`src/rtl/clk_div_pkg.sv`:
```
// rtl/clk_div_pkg.sv - shared state type and counter sizing for clk_div_ratio_ctrl
package clk_div_pkg;

  typedef enum logic [2:0] {
    IDLE      = 3'd0,
    CHECK     = 3'd1,
    WAIT_EDGE = 3'd2,
    APPLY     = 3'd3,
    SETTLE    = 3'd4
  } state_t;

  localparam int DEF_TIMEOUT_CYCLES = 512;
  localparam int DEF_SETTLE_CYCLES  = 4;
  localparam int TMO_CNT_W          = $clog2(DEF_TIMEOUT_CYCLES);
  localparam int SETTLE_CNT_W       = (DEF_SETTLE_CYCLES > 1) ? $clog2(DEF_SETTLE_CYCLES) : 1;

  // Counters hold values 0..n-1, so they need clog2(n) bits, never fewer than one.
  function automatic int cnt_width(input int n);
    return (n > 1) ? $clog2(n) : 1;
  endfunction

endpackage

```
`src/rtl/clk_div_edge_det.sv`:
```
// rtl/clk_div_edge_det.sv - falling-edge detector on the fed-back divided clock
module clk_div_edge_det (
  input  logic i_clk,
  input  logic i_rst,
  input  logic i_din,
  output logic o_fall
);

  logic r_prev;

  always_ff @(posedge i_clk) begin
    if (i_rst) begin
      r_prev <= 1'b0;
    end else begin
      r_prev <= i_din;
    end
  end

  assign o_fall = r_prev & ~i_din;

endmodule

```
`src/rtl/clk_div_ratio_ctrl.sv`:
```
// rtl/clk_div_ratio_ctrl.sv - glitch-safe ratio/enable update control for the clock divider
// Optional update counter output o_upd_cnt enabled by CLK_DIV_CTRL_UPD_CNT_EN.
module clk_div_ratio_ctrl
  import clk_div_pkg::*;
#(
  parameter int DIV_RATIO_WIDTH = 8,
  parameter int MIN_RATIO       = 2,
  parameter int RESET_RATIO     = 2,
  parameter int TIMEOUT_CYCLES  = 512,
  parameter int SETTLE_CYCLES   = 4
) (
  input  logic                       i_ref_clk,
  input  logic                       i_rst,
  input  logic                       i_req_valid,
  output logic                       o_req_ready,
  input  logic [DIV_RATIO_WIDTH-1:0] i_req_ratio,
  input  logic                       i_req_en,
  input  logic                       i_div_clk,
  output logic [DIV_RATIO_WIDTH-1:0] o_div_ratio,
  output logic                       o_clk_en,
  output logic                       o_busy,
  output logic                       o_done,
  output logic                       o_err,
  output logic                       o_timeout
`ifdef CLK_DIV_CTRL_UPD_CNT_EN
  ,
  output logic [7:0]                 o_upd_cnt
`endif
);

  localparam int TMO_W = cnt_width(TIMEOUT_CYCLES);
  localparam int SET_W = cnt_width(SETTLE_CYCLES);

  localparam logic [DIV_RATIO_WIDTH-1:0] MIN_R    = DIV_RATIO_WIDTH'(MIN_RATIO);
  localparam logic [DIV_RATIO_WIDTH-1:0] RST_R    = DIV_RATIO_WIDTH'(RESET_RATIO);
  localparam logic [TMO_W-1:0]           TMO_LAST = TMO_W'(TIMEOUT_CYCLES - 1);
  localparam logic [SET_W-1:0]           SET_LAST = SET_W'(SETTLE_CYCLES - 1);

  state_t                     r_state;
  logic [DIV_RATIO_WIDTH-1:0] r_hold_ratio;
  logic                       r_hold_en;
  logic [TMO_W-1:0]           r_tmo_cnt;
  logic [SET_W-1:0]           r_settle_cnt;

  logic w_fall;
  logic w_xfer;
  logic w_illegal;

  clk_div_edge_det u_edge_det (
    .i_clk  (i_ref_clk),
    .i_rst  (i_rst),
    .i_din  (i_div_clk),
    .o_fall (w_fall)
  );

  assign o_req_ready = (r_state == IDLE) && !i_rst;
  assign w_xfer      = i_req_valid && o_req_ready;
  assign w_illegal   = r_hold_en && (r_hold_ratio < MIN_R);
  assign o_busy      = (r_state != IDLE);

  always_ff @(posedge i_ref_clk) begin
    if (i_rst) begin
      r_state      <= IDLE;
      o_div_ratio  <= RST_R;
      o_clk_en     <= 1'b0;
      o_done       <= 1'b0;
      o_err        <= 1'b0;
      o_timeout    <= 1'b0;
      r_hold_ratio <= RST_R;
      r_hold_en    <= 1'b0;
      r_tmo_cnt    <= '0;
      r_settle_cnt <= '0;
    end else begin
      o_done <= 1'b0;
      o_err  <= 1'b0;
      case (r_state)
        IDLE: begin
          if (w_xfer) begin
            r_hold_ratio <= i_req_ratio;
            r_hold_en    <= i_req_en;
            r_state      <= CHECK;
          end
        end
        CHECK: begin
          // A stopped divider has no edge to wait for, so it can be updated at once.
          if (w_illegal) begin
            o_err   <= 1'b1;
            r_state <= IDLE;
          end else if (!o_clk_en) begin
            r_state <= APPLY;
          end else begin
            r_tmo_cnt <= '0;
            r_state   <= WAIT_EDGE;
          end
        end
        WAIT_EDGE: begin
          if (w_fall) begin
            r_state <= APPLY;
          end else if (r_tmo_cnt == TMO_LAST) begin
            o_timeout <= 1'b1;
            r_state   <= APPLY;
          end else begin
            r_tmo_cnt <= r_tmo_cnt + 1'b1;
          end
        end
        APPLY: begin
          o_div_ratio  <= r_hold_ratio;
          o_clk_en     <= r_hold_en;
          r_settle_cnt <= SET_LAST;
          r_state      <= SETTLE;
        end
        SETTLE: begin
          if (r_settle_cnt == '0) begin
            o_done  <= 1'b1;
            r_state <= IDLE;
          end else begin
            r_settle_cnt <= r_settle_cnt - 1'b1;
          end
        end
        default: r_state <= IDLE;
      endcase
    end
  end

`ifdef CLK_DIV_CTRL_UPD_CNT_EN
  logic [7:0] r_upd_cnt;

  always_ff @(posedge i_ref_clk) begin
    if (i_rst) begin
      r_upd_cnt <= 8'd0;
    end else if (r_state == APPLY) begin
      r_upd_cnt <= r_upd_cnt + 8'd1;
    end
  end

  assign o_upd_cnt = r_upd_cnt;
`endif

endmodule

```
`config.mk`:
```
export PLATFORM = ihp-sg13g2
export DESIGN_NAME = clk_div_ratio_ctrl
export DESIGN_NICKNAME = d
export VERILOG_FILES = /design/src/rtl/clk_div_pkg.sv /design/src/rtl/clk_div_edge_det.sv /design/src/rtl/clk_div_ratio_ctrl.sv
export SDC_FILE = /design/constraint.sdc
export NUM_CORES = 1
export LEC_CHECK = 0
export BUFFER_PORTS_ARGS = -buffer_cell sg13g2_buf_2
export CAP_MARGIN = 20
export CORE_MARGIN = 22
export CORE_UTILIZATION = 35
export CTS_CLUSTER_SIZE = 7
export DETAILED_ROUTE_END_ITERATION = 6
export PLACE_DENSITY_LB_ADDON = 0.12
export SYNTH_ARGS = -nofsm -noshare
export SYNTH_HDL_FRONTEND = slang
export SYNTH_SLANG_ARGS = --single-unit
```
`constraint.sdc`:
```
create_clock -name i_ref_clk -period 1.17 [get_ports i_ref_clk]
set_input_delay 0.234 -clock i_ref_clk [delete_from_list [all_inputs] [get_ports i_ref_clk]]
set_output_delay 0.234 -clock i_ref_clk [all_outputs]
set_load 0.05 [all_outputs]
```
==> results of run 1 <==
## worst max-delay path, delay by kind of cell, from the launching register on
| family | cells | cell delay (ps) |
|---|---|---|
| simple gates | 3 | 440 |
| flops | 1 | 220 |
| compound gates | 2 | 170 |
| buf+inv | 1 | 110 |
## kinds of logic (layout without fill, tap and decap cells)
logic type             Yosys count  count (layout)  synth area share, %
AOI/OAI and AO/OA               44              44                12.75
DFF                             36              36                54.82
and+or+nand+nor                 85              85                24.25
buffers and inverters           15              74                3.441
muxes                            8               8                4.512
other                            1              36               0.2256
## power by group through the flow
stage               clock, uW  combinational, uW  sequential (uW)
global route              658                350             1790
finish                    576                316             1780
global placement            0                317             1800
detailed placement          0                315             1800
CTS                       605                318             1780
floorplan                   0                209             1800
## flip-flops by register name, indices dropped and copies added (netlist names), 2 cells and up
| register | count |
|---|---|
| o_div_ratio | 8 |
| r_hold_ratio | 8 |
| r_settle_cnt | 2 |
| r_state | 3 |
| r_tmo_cnt | 9 |
## area by class of cell
cell class	count	area share [%]
inverters	9	1.210
flip-flops and latches	36	43.61
clock buffers	9	3.227
repair buffers	52	11.61
multi-input cells	137	33.35
tie cells	36	6.454
clock inverters	4	0.5379
## metal layers
layer   GRT usage (%)  share of wire, %  up-vias
Metal5              0                 0        -
Metal4              0              0.62        0
Metal3          7.276                48        6
Metal2          10.75                52      658
Metal1              -                 -      834
## cell usage in the layout (no fill, tap or decap)
| cell | netlist | layout |
|---|---|---|
| tiehi | 1 | 36 |
| dfrbpq_1 | 36 | 35 |
| buf_2 | 1 | 29 |
| nand2_1 | 27 | 27 |
| a21oi_1 | 25 | 25 |
| buf_1 | 4 | 20 |
| o21ai_1 | 16 | 16 |
| inv_1 | 9 | 13 |
| nor2b_1 | 11 | 10 |
| buf_4 | 0 | 10 |
| nor2_1 | 10 | 9 |
| mux2_1 | 8 | 8 |
| and2_1 | 5 | 5 |
| nand4_1 | 5 | 5 |
| nand2b_1 | 4 | 4 |
| and4_1 | 4 | 4 |
| nor3_1 | 5 | 4 |
| nand3b_1 | 4 | 4 |
| nor4_1 | 3 | 3 |
| nor3_2 | 1 | 2 |
| nand3_1 | 2 | 2 |
| buf_8 | 1 | 2 |
| nor2_2 | 0 | 1 |
| nor4_2 | 1 | 1 |
| a21o_1 | 1 | 1 |
| and3_1 | 1 | 1 |
| nor2b_2 | 0 | 1 |
| nand2_2 | 1 | 1 |
| a21oi_2 | 1 | 1 |
| or2_1 | 1 | 1 |
| a22oi_1 | 1 | 1 |
| dfrbpq_2 | 0 | 1 |
## cells in the mapped netlist, types with 2 or more instances
master	instances	area, um^2
nand4_1	5	54.43
o21ai_1	16	145.2
nor2b_1	11	99.79
nand3_1	2	18.14
a21oi_1	25	226.8
inv_1	9	48.99
and2_1	5	45.36
nand3b_1	4	50.80
nor2_1	10	72.58
nor3_1	5	45.36
nor4_1	3	32.66
dfrbpq_1	36	1764
buf_1	4	29.03
and4_1	4	58.06
nand2b_1	4	36.29
nand2_1	27	196.0
mux2_1	8	145.2
## timing repair
action / 4_1_cts / 5_1_grt
gates resized for setup: 1 / 3
pin swaps: 0 / 3
setup endpoints to repair: 1 / 7
hold buffers: 0 / 0
setup buffers: 0 / 2
## metrics by stage
stage          area [um^2]  hold WS, ps  cells  TNS [ps]  util (%)
3_5_place_dp          3863        284.6    268         0     42.79
4_1_cts               4019        156.6    281         0     44.52
5_1_grt               4048        137.6    283    -3.497     44.84
2_1_floorplan         3471        271.2    224         0         -
3_3_place_gp          3863        280.4    268         0     42.79
6_report              4048        165.0    283         0     44.84
## how the worst min path moves through the flow
stage | start | endpoint
4_1_cts | i_div_clk | u_edge_det.r_prev
6_report | i_div_clk | u_edge_det.r_prev
3_5_place_dp | r_hold_ratio[0] | o_div_ratio[0]
3_3_place_gp | r_hold_ratio[0] | o_div_ratio[0]
5_1_grt | i_div_clk | u_edge_det.r_prev
2_1_floorplan | r_hold_ratio[0] | o_div_ratio[0]
==> results.tsv, run 1 <==
stage	metric	value	unit
status	status	finished clean	
synthesis	Mapped Area	3217	um^2
global_route	vias in the first global route	1604	
critical_path	CP Capture Point	r_tmo_cnt[2]	
critical_path	worst reg2reg startpoint	r_tmo_cnt[1]	
route	Metal3 Wirelength	2.777	mm
synthesis	sequential element share of the synthesized area	54.82	%
route	Metal4 wire len	36	um
die	DIE WIDTH	139.9	um
route	residual DRC count	0	
sta	# setup viols final	0	
die	Initial Util	35.64	%
sta	minimum clock period after layout	1081	ps
synthesis	Synth Area per Inst	17.02	um^2
clocking	H-tree depth	3	
synthesis	flops & latches, synth	36	
synthesis	yosys warns	1	
power_and_ir_drop	Net Switching	503.7	uW
finish	Fillers	573	
critical_path	Critical Path, Cell by Cell	and3_1 -> buf_1 -> nand2_1 -> nor3_1 -> o21ai_1 -> a21oi_1	
synthesis	Synth cell types	28	
sta	final worst-path cycle share	92.37	%
global_route	gr ovfl total	0	
power_and_ir_drop	share of total power in combinational logic	11.8	%
sta	relative slew slack	90.92	%
sta	Fmax	925.3	MHz
power_and_ir_drop	Tot Pwr	2676	uW
finish	Layout area overhead	25.83	%
critical_path	Data required, critical path	1270	ps
die	die outline height	139.9	um
route	WL Metal2	3.013	mm
clocking	number of clock sinks	36	
die	Placeable Area	9027	um^2
power_and_ir_drop	leak pwr	0.3225	uW
clocking	CTS buffer count	9	
power_and_ir_drop	Sw Ratio	18.82	%
sta	max-fanout violation count	0	
sta	Max Slew Vio Count	0	
critical_path	CP startpoint	r_tmo_cnt[1]	
power_and_ir_drop	P per Cell Area	661.1	nW/um^2
place	GP Congestion	0.4982	
min_path	Hold Crit Class	primary input to register	
clocking	Clock Path Buffers	2	
critical_path	Setup crit end kind	register	
die	Well Taps	0	
clocking	Reg clk slew, reported paths	40	ps
job	Max Cap Viol	0	
route	DR iter-0 viols	59	
critical_path	critical path arrival	1180	ps
clocking	Clock Latency Late Sink	230	ps
global_route	antenna violations before repair	0	
global_route	total track usage	4.407	%
critical_path	crit path launch type	register	
route	DRT antenna net count	0	
critical_path	RR Endpoint	r_tmo_cnt[2]	
critical_path	r2r setup slk	90	ps
clocking	Root Driver	buf_4	
die	Die Footprint	19560	um^2
power_and_ir_drop	worst vdd ir	5.817	mV
clocking	CTS tree	done	
sta	final hold vios	0	
finish	# diodes	0	
route	vias per inst	5.293	
critical_path	CP max FO	5	
route	Wirelength per Cell	20.59	um
power_and_ir_drop	Clk network pwr share	21.5	%
min_path	Worst Hold Depth	2	
critical_path	Worst path max stage delay	220	ps
sta	PnR worst setup slack	89.30	ps
sta	clk_skew	5.781	ps
critical_path	slowest cell on the critical path	dfrbpq_1	
finish	register area	1765	um^2
finish	multi-input logic area	1350	um^2
global_route	first-pass GRT wire length	9.201	mm
die	# IOs	27	
place	dpl hpwl	4.501	mm
power_and_ir_drop	share of power burned in registers	66.7	%
sta	Worst-Margin Slew	227.6	ps
place	Place WS	74.27	ps
critical_path	critical path type	register to register	
die	site row count	25	
global_route	largest net degree at the start of global routing	9	
route	DRT Pass-1 Iters	4	
power_and_ir_drop	internal power	2172	uW
place	Buffers on Ports	26	
finish	layout cell share with drive strength beyond 1	17.31	%
route	total vias in the final route	1498	
critical_path	reg2reg path depth	6	
finish	fin nets	294	
route	drt total wl	5.828	mm
synthesis	main flop type after synthesis	dfrbpq_1	
synthesis	Syn Inst Count	189	
Power figures use the tool's default switching activity.
==> inputs of run 2 (changes only) <==
- clock period: 1.17 -> 1.26 ns (I/O delays scaled with it)
==> run 2 against run 1 <==
Compared with the run above: worst setup slack improved by 53 ps; total power fell by 7.6%; hold slack improved by 18 ps; fmax fell by 3.3%; first-iteration DRC count fell by 15%; global-route usage barely moved; clock power fell by 5.4%; critical path depth fell by 1; largest cell class unchanged; die area did not move; highest routed layer unchanged; count of clock-buffer cells in the layout did not move; sequential share of layout area rose by 1.2 points.
==> results.tsv, run 2 (synthesized netlist as in run 1, its figures left out) <==
stage	metric	value	unit
sta	minimum clock period after layout	1118	ps
critical_path	r2r setup slk	140	ps
route	DR iter-0 viols	50	
die	# IOs	27	
clocking	CTS buffer count	9	
critical_path	RR Endpoint	r_tmo_cnt[2]	
route	drt total wl	5.812	mm
finish	Largest regs	r_tmo_cnt x9, o_div_ratio x8, r_hold_ratio x8	
clocking	number of clock sinks	36	
min_path	Worst Hold Depth	2	
die	die outline height	139.9	um
finish	max reg flops	9	
power_and_ir_drop	leak pwr	0.3274	uW
min_path	Hold Crit Class	primary input to register	
clocking	CTS Hold Bufs	0	
route	WL Metal2	3.023	mm
place	dpl hpwl	4.415	mm
global_route	total track usage	4.402	%
critical_path	critical path type	register to register	
sta	Fmax	894.4	MHz
route	DRT antenna net count	0	
clocking	Post-CTS Setup Bufs	0	
critical_path	CP max FO	8	
sta	final worst-path cycle share	88.73	%
status	status	finished clean	
critical_path	worst reg2reg startpoint	r_hold_ratio[3]	
critical_path	Data required, critical path	1360	ps
sta	relative slew slack	91.62	%
power_and_ir_drop	worst vdd ir	4.970	mV
global_route	first-pass GRT wire length	9.360	mm
die	DIE WIDTH	139.9	um
sta	worst hold slack	182.9	ps
finish	Reg with most FFs	r_tmo_cnt	
global_route	largest net degree at the start of global routing	9	
min_path	hold_sp	i_div_clk	
global_route	antenna violations before repair	0	
sta	final hold vios	0	
clocking	CTS resizes	0	
min_path	end of the worst hold path	u_edge_det.r_prev	
critical_path	reg2reg path depth	5	
sta	# setup viols final	0	
clocking	Root Driver	buf_4	
sta	sum of negative setup slack	0	ps
finish	fin nets	284	
finish	layout cell share with drive strength beyond 1	16.12	%
critical_path	Critical Path, Cell by Cell	nor4_2 -> nand4_1 -> a21oi_2 -> o21ai_1 -> a21oi_1	
die	site row count	25	
place	GP Congestion	0.5069	
power_and_ir_drop	P per Cell Area	627.7	nW/um^2
finish	Layout area overhead	22.45	%
global_route	vias in the first global route	1575	
sta	RSZ-0062 raised after global routing	no	
critical_path	Setup crit end kind	register	
place	placed cell area	3765	um^2
finish	design area	3939	um^2
sta	clk_skew	4.313	ps
route	residual DRC count	0	
route	Metal4 wire len	37	um
clocking	Reg clk slew, reported paths	40	ps
die	Well Taps	0	
global_route	gr ovfl total	0	
finish	most frequent cells in the layout	dfrbpq_1 (36), tiehi (36), buf_2 (28), nand2_1 (27), a21oi_1 (25)	
sta	Max Slew Vio Count	0	
route	DRT Pass-1 Iters	4	
critical_path	slowest cell on the critical path	a21oi_2	
clocking	Clock Path Buffers	2	
clocking	Clock Latency Late Sink	220	ps
critical_path	Worst path max stage delay	230	ps
route	vias per inst	5.341	
critical_path	critical path arrival	1220	ps
route	Metal3 Wirelength	2.752	mm
die	Initial Util	35.64	%
sta	max-fanout violation count	0	
die	Placeable Area	9027	um^2
route	total vias in the final route	1458	
finish	Post-Route Utilization	43.64	%
critical_path	buffer and inverter count on the worst path	0	
job	Max Cap Viol	0	
route	Wirelength per Cell	21.29	um
power_and_ir_drop	Tot Pwr	2473	uW
finish	Fillers	577	
critical_path	CP top delay family	compound AO/OA/AOI/OAI gates	
sta	Worst-Margin Slew	210.1	ps
clocking	CTS tree	done	
critical_path	crit path launch type	register	
die	Die Footprint	19560	um^2
finish	# diodes	0	
clocking	H-tree depth	3	
place	Buffers on Ports	26	
[run 2: cell types whose count changed in the layout (fill, tap and decap cells not counted), sizes merged]
| cell | before | now |
|---|---|---|
| buf | 61 | 51 |
[run 2: power breakdown]
group	switching (uW)	internal, uW
clock	274	271
sequential	37.7	1620
combinational	161	110
total	472	2000
[run 2: per-stage QoR]
stage                     std cells  worst slack, ps
after floorplan                 224            105.6
after global placement          258            86.98
after detailed placement        258            79.18
after CTS                       271            56.72
after global routing            273            28.22
final                           273            142.0
[run 2: worst register-to-register path: cells and delay by family (launching register included)]
family	cells	stage delay, ps
DFF	1	200
and+or+nand+nor	2	370
AOI/OAI and AO/OA	3	430
[run 2: how the worst max path moves through the flow]
stage / slack, ps / cells past startpoint / end / start
after floorplan: 110 / 6 / r_hold_en / i_rst
after global placement: 90 / 5 / r_tmo_cnt[1] / r_tmo_cnt[0]
after detailed placement: 80 / 5 / r_tmo_cnt[1] / r_tmo_cnt[0]
after CTS: 60 / 5 / r_tmo_cnt[1] / r_tmo_cnt[0]
after global routing: 30 / 5 / r_tmo_cnt[2] / r_state[1]
final: 140 / 5 / r_tmo_cnt[2] / r_hold_ratio[3]
[run 2: per-layer routing]
layer   vias to the layer above  track usage, %  part of all wire (%)
Metal5                        -               0                     0
Metal4                        0               0                  0.64
Metal3                        6           7.385                    47
Metal2                      636           10.58                    52
Metal1                      816               -                     -
[run 2: layout make-up]
cell class	count	area [um^2]	share of cell area [%]
clock inverter	4	21.77	0.5527
multi-input combinational	137	1335	33.90
clock buffer	9	130.6	3.316
timing repair buffer	42	377.4	9.581
sequential	36	1764	44.77
inverter	9	48.99	1.244
tie	36	261.3	6.633
==> inputs of run 3 (changes only) <==
- SLEW_MARGIN: unset -> 15
- SYNTH_HIERARCHICAL: unset -> 1
==> run 3 against run 2 <==
Compared with the run above: cell count decreased by 3.3%; sequential share of layout area up 0.65 points; synthesized area decreased by 2.1%; non-clock buffer count is 1 higher; fmax is 4.2% lower; clock power is 1% lower; die area decreased by 1.5%; via count fell by 6.3%; total power shrank 0.95%; combinational power shrank 3%; flip-flop and latch count is the same; critical path type is now register to primary output; highest routed layer unchanged.
==> results.tsv, run 3 <==
stage	metric	value	unit
status	status	finished clean	
route	residual DRC count	0	
finish	Layout area overhead	23.34	%
min_path	Hold Crit Class	primary input to register	
die	# IOs	27	
sta	max-fanout violation count	0	
synthesis	count leader, synth	dfrbpq_1	
global_route	total track usage	4.212	%
die	site row count	24	
finish	Reg with most FFs	r_tmo_cnt	
critical_path	critical path arrival	920	ps
power_and_ir_drop	Net Switching	457.2	uW
route	vias per inst	5.174	
clocking	CTS Hold Bufs	0	
critical_path	Worst path max stage delay	240	ps
clocking	CTS tree	done	
die	Well Taps	0	
power_and_ir_drop	share of total power in combinational logic	10.7	%
finish	most frequent cells in the layout	dfrbpq_1 (36), tiehi (36), a21oi_1 (28), buf_2 (28), nand2_1 (23)	
place	Buffers on Ports	26	
power_and_ir_drop	leak pwr	0.3046	uW
die	Die Footprint	19280	um^2
synthesis	most common library cells after synthesis	dfrbpq_1 (36), a21oi_1 (28), nand2_1 (23)	
clocking	H-tree depth	3	
clocking	Clock Latency Late Sink	220	ps
power_and_ir_drop	internal power	1992	uW
critical_path	CP max FO	7	
route	DRT Pass-1 Iters	4	
synthesis	Synth cell types	30	
sta	RSZ-0062 raised after global routing	no	
route	Wirelength per Cell	20.44	um
critical_path	critical path type	register to primary output	
sta	worst hold slack	193.2	ps
finish	Post-Route Utilization	45.26	%
sta	minimum clock period after layout	1167	ps
power_and_ir_drop	worst vdd ir	2.546	mV
place	Placed Cells	248	
global_route	largest net degree at the start of global routing	9	
finish	Largest regs	r_tmo_cnt x9, o_div_ratio x8, r_hold_ratio x8	
die	Initial Util	36.70	%
clocking	Clock Path Buffers	2	
sta	Fmax	856.8	MHz
finish	fin nets	275	
sta	clk_skew	5.676	ps
die	DIE WIDTH	138.8	um
route	DRT antenna net count	0	
power_and_ir_drop	share of power burned in registers	67.3	%
synthesis	sequential element share of the synthesized area	56.02	%
clocking	CTS buffer count	9	
finish	layout cell share with drive strength beyond 1	16.67	%
global_route	first-pass GRT wire length	8.784	mm
synthesis	Synth Area per Inst	17.49	um^2
finish	fin cells	264	
synthesis	synth top area cells	dfrbpq_1 (56%), a21oi_1 (8.1%), nand2_1 (5.3%)	
sta	sum of negative setup slack	0	ps
place	GP Congestion	0.5061	
sta	# setup viols final	0	
sta	Worst-Margin Slew	258.4	ps
critical_path	crit path launch type	register	
route	drt total wl	5.395	mm
sta	relative slew slack	89.69	%
synthesis	Yosys top cell area share	56.02	%
route	DR iter-0 viols	67	
global_route	antenna violations before repair	0	
die	die outline height	138.8	um
clocking	Reg clk slew, reported paths	40	ps
sta	final hold vios	0	
critical_path	Data required, critical path	1010	ps
power_and_ir_drop	Sw Ratio	18.67	%
clocking	number of clock sinks	36	
synthesis	Syn Inst Count	180	
global_route	gr ovfl total	0	
finish	design area	3883	um^2
synthesis	flops & latches, synth	36	
critical_path	slowest cell on the critical path	dfrbpq_1	
power_and_ir_drop	Clk network pwr share	22.0	%
sta	final worst-path cycle share	92.62	%
critical_path	Setup crit end kind	primary output	
clocking	Root Driver	buf_4	
synthesis	Yosys top cell by area	dfrbpq_1	
place	dpl hpwl	4.156	mm
power_and_ir_drop	P per Cell Area	630.8	nW/um^2
job	Max Cap Viol	0	
finish	max reg flops	9	
critical_path	Critical Path, Cell by Cell	buf_1 -> or3_1 -> buf_2	
die	Placeable Area	8578	um^2
route	total vias in the final route	1366	
synthesis	Mapped Area	3148	um^2
place	placed cell area	3701	um^2
global_route	vias in the first global route	1435	
finish	# diodes	0	
synthesis	yosys warns	4	
synthesis	main flop type after synthesis	dfrbpq_1	
sta	Max Slew Vio Count	0	
run 3: cell types whose count changed after synthesis, moves of 2 or more:
cell	previous run	this run
a21oi_1	25	28
nand4_1	5	2
nor2b_2	0	2
and4_1	4	2
a221oi_1	0	2
nand3_1	2	4
o21ai_1	16	8
nor2b_1	11	8
nand2_1	27	23
run 3: critical path: cells and delay by family, from the launching register on:
family | cells | cell delay (ps)
and+or+nand+nor | 1 | 170
buffers and inverters | 2 | 290
DFF | 1 | 240
run 3: through the flow:
stage                     setup slack, ps  total power [uW]
after detailed placement            88.74              1927
after floorplan                    -8.779              1857
final                               92.93              2449
after global routing               0.1571              2553
after global placement              83.91              1930
after CTS                           76.88              2471
run 3: layout make-up:
cell class	instances	area, um^2
multi-input combinational	128	1292
timing repair buffer	43	370.1
sequential	36	1764
clock buffer	9	130.6
tie	36	261.3
clock inverter	4	21.77
fill	541	4696
inverter	8	43.55
run 3: repair_timing:
item                                   CTS  global route
endpoints found under the hold margin    0             0
setup endpoints to repair                0             5
setup buffers                            0             3
gates resized for setup                  0             1
run 3: worst paths after layout:
path / slack (ps) / start / cells past startpoint / to
worst min-delay path: 190 / i_rst / 2 / u_edge_det/r_prev
worst max-delay path: 90 / r_state[0] / 3 / o_busy
worst max register to register: 90 / r_tmo_cnt[3] / 5 / r_tmo_cnt[2]
worst min register to register: 280 / o_timeout / 2 / o_timeout
run 3: power by group through the flow:
| stage | sequential (uW) | clock [uW] | combinational, uW |
|---|---|---|---|
| 2_1_floorplan | 1660 | 0 | 192 |
| 3_3_place_gp | 1670 | 0 | 262 |
| 3_5_place_dp | 1670 | 0 | 261 |
| 4_1_cts | 1650 | 562 | 262 |
| 5_1_grt | 1650 | 606 | 294 |
| 6_report | 1650 | 539 | 263 |
run 3: routing by layer:
metal | GRT usage (%) | up-vias | wire, um
Metal5 | 0 | - | 0
Metal4 | 0 | 0 | 178
Metal3 | 6.318 | 23 | 2297
Metal2 | 11.12 | 556 | 2918
Metal1 | - | 787 | -
run 3: logic make-up after synthesis:
logic type / after synthesis / share of synthesized area [%]
flip-flops: 36 / 56.02
AO/OA/AOI/OAI: 42 / 12.85
buffers and inverters: 14 / 2.824
other: 2 / 0.4611
AND/OR/NAND/NOR: 77 / 22.65
multiplexers: 9 / 5.187
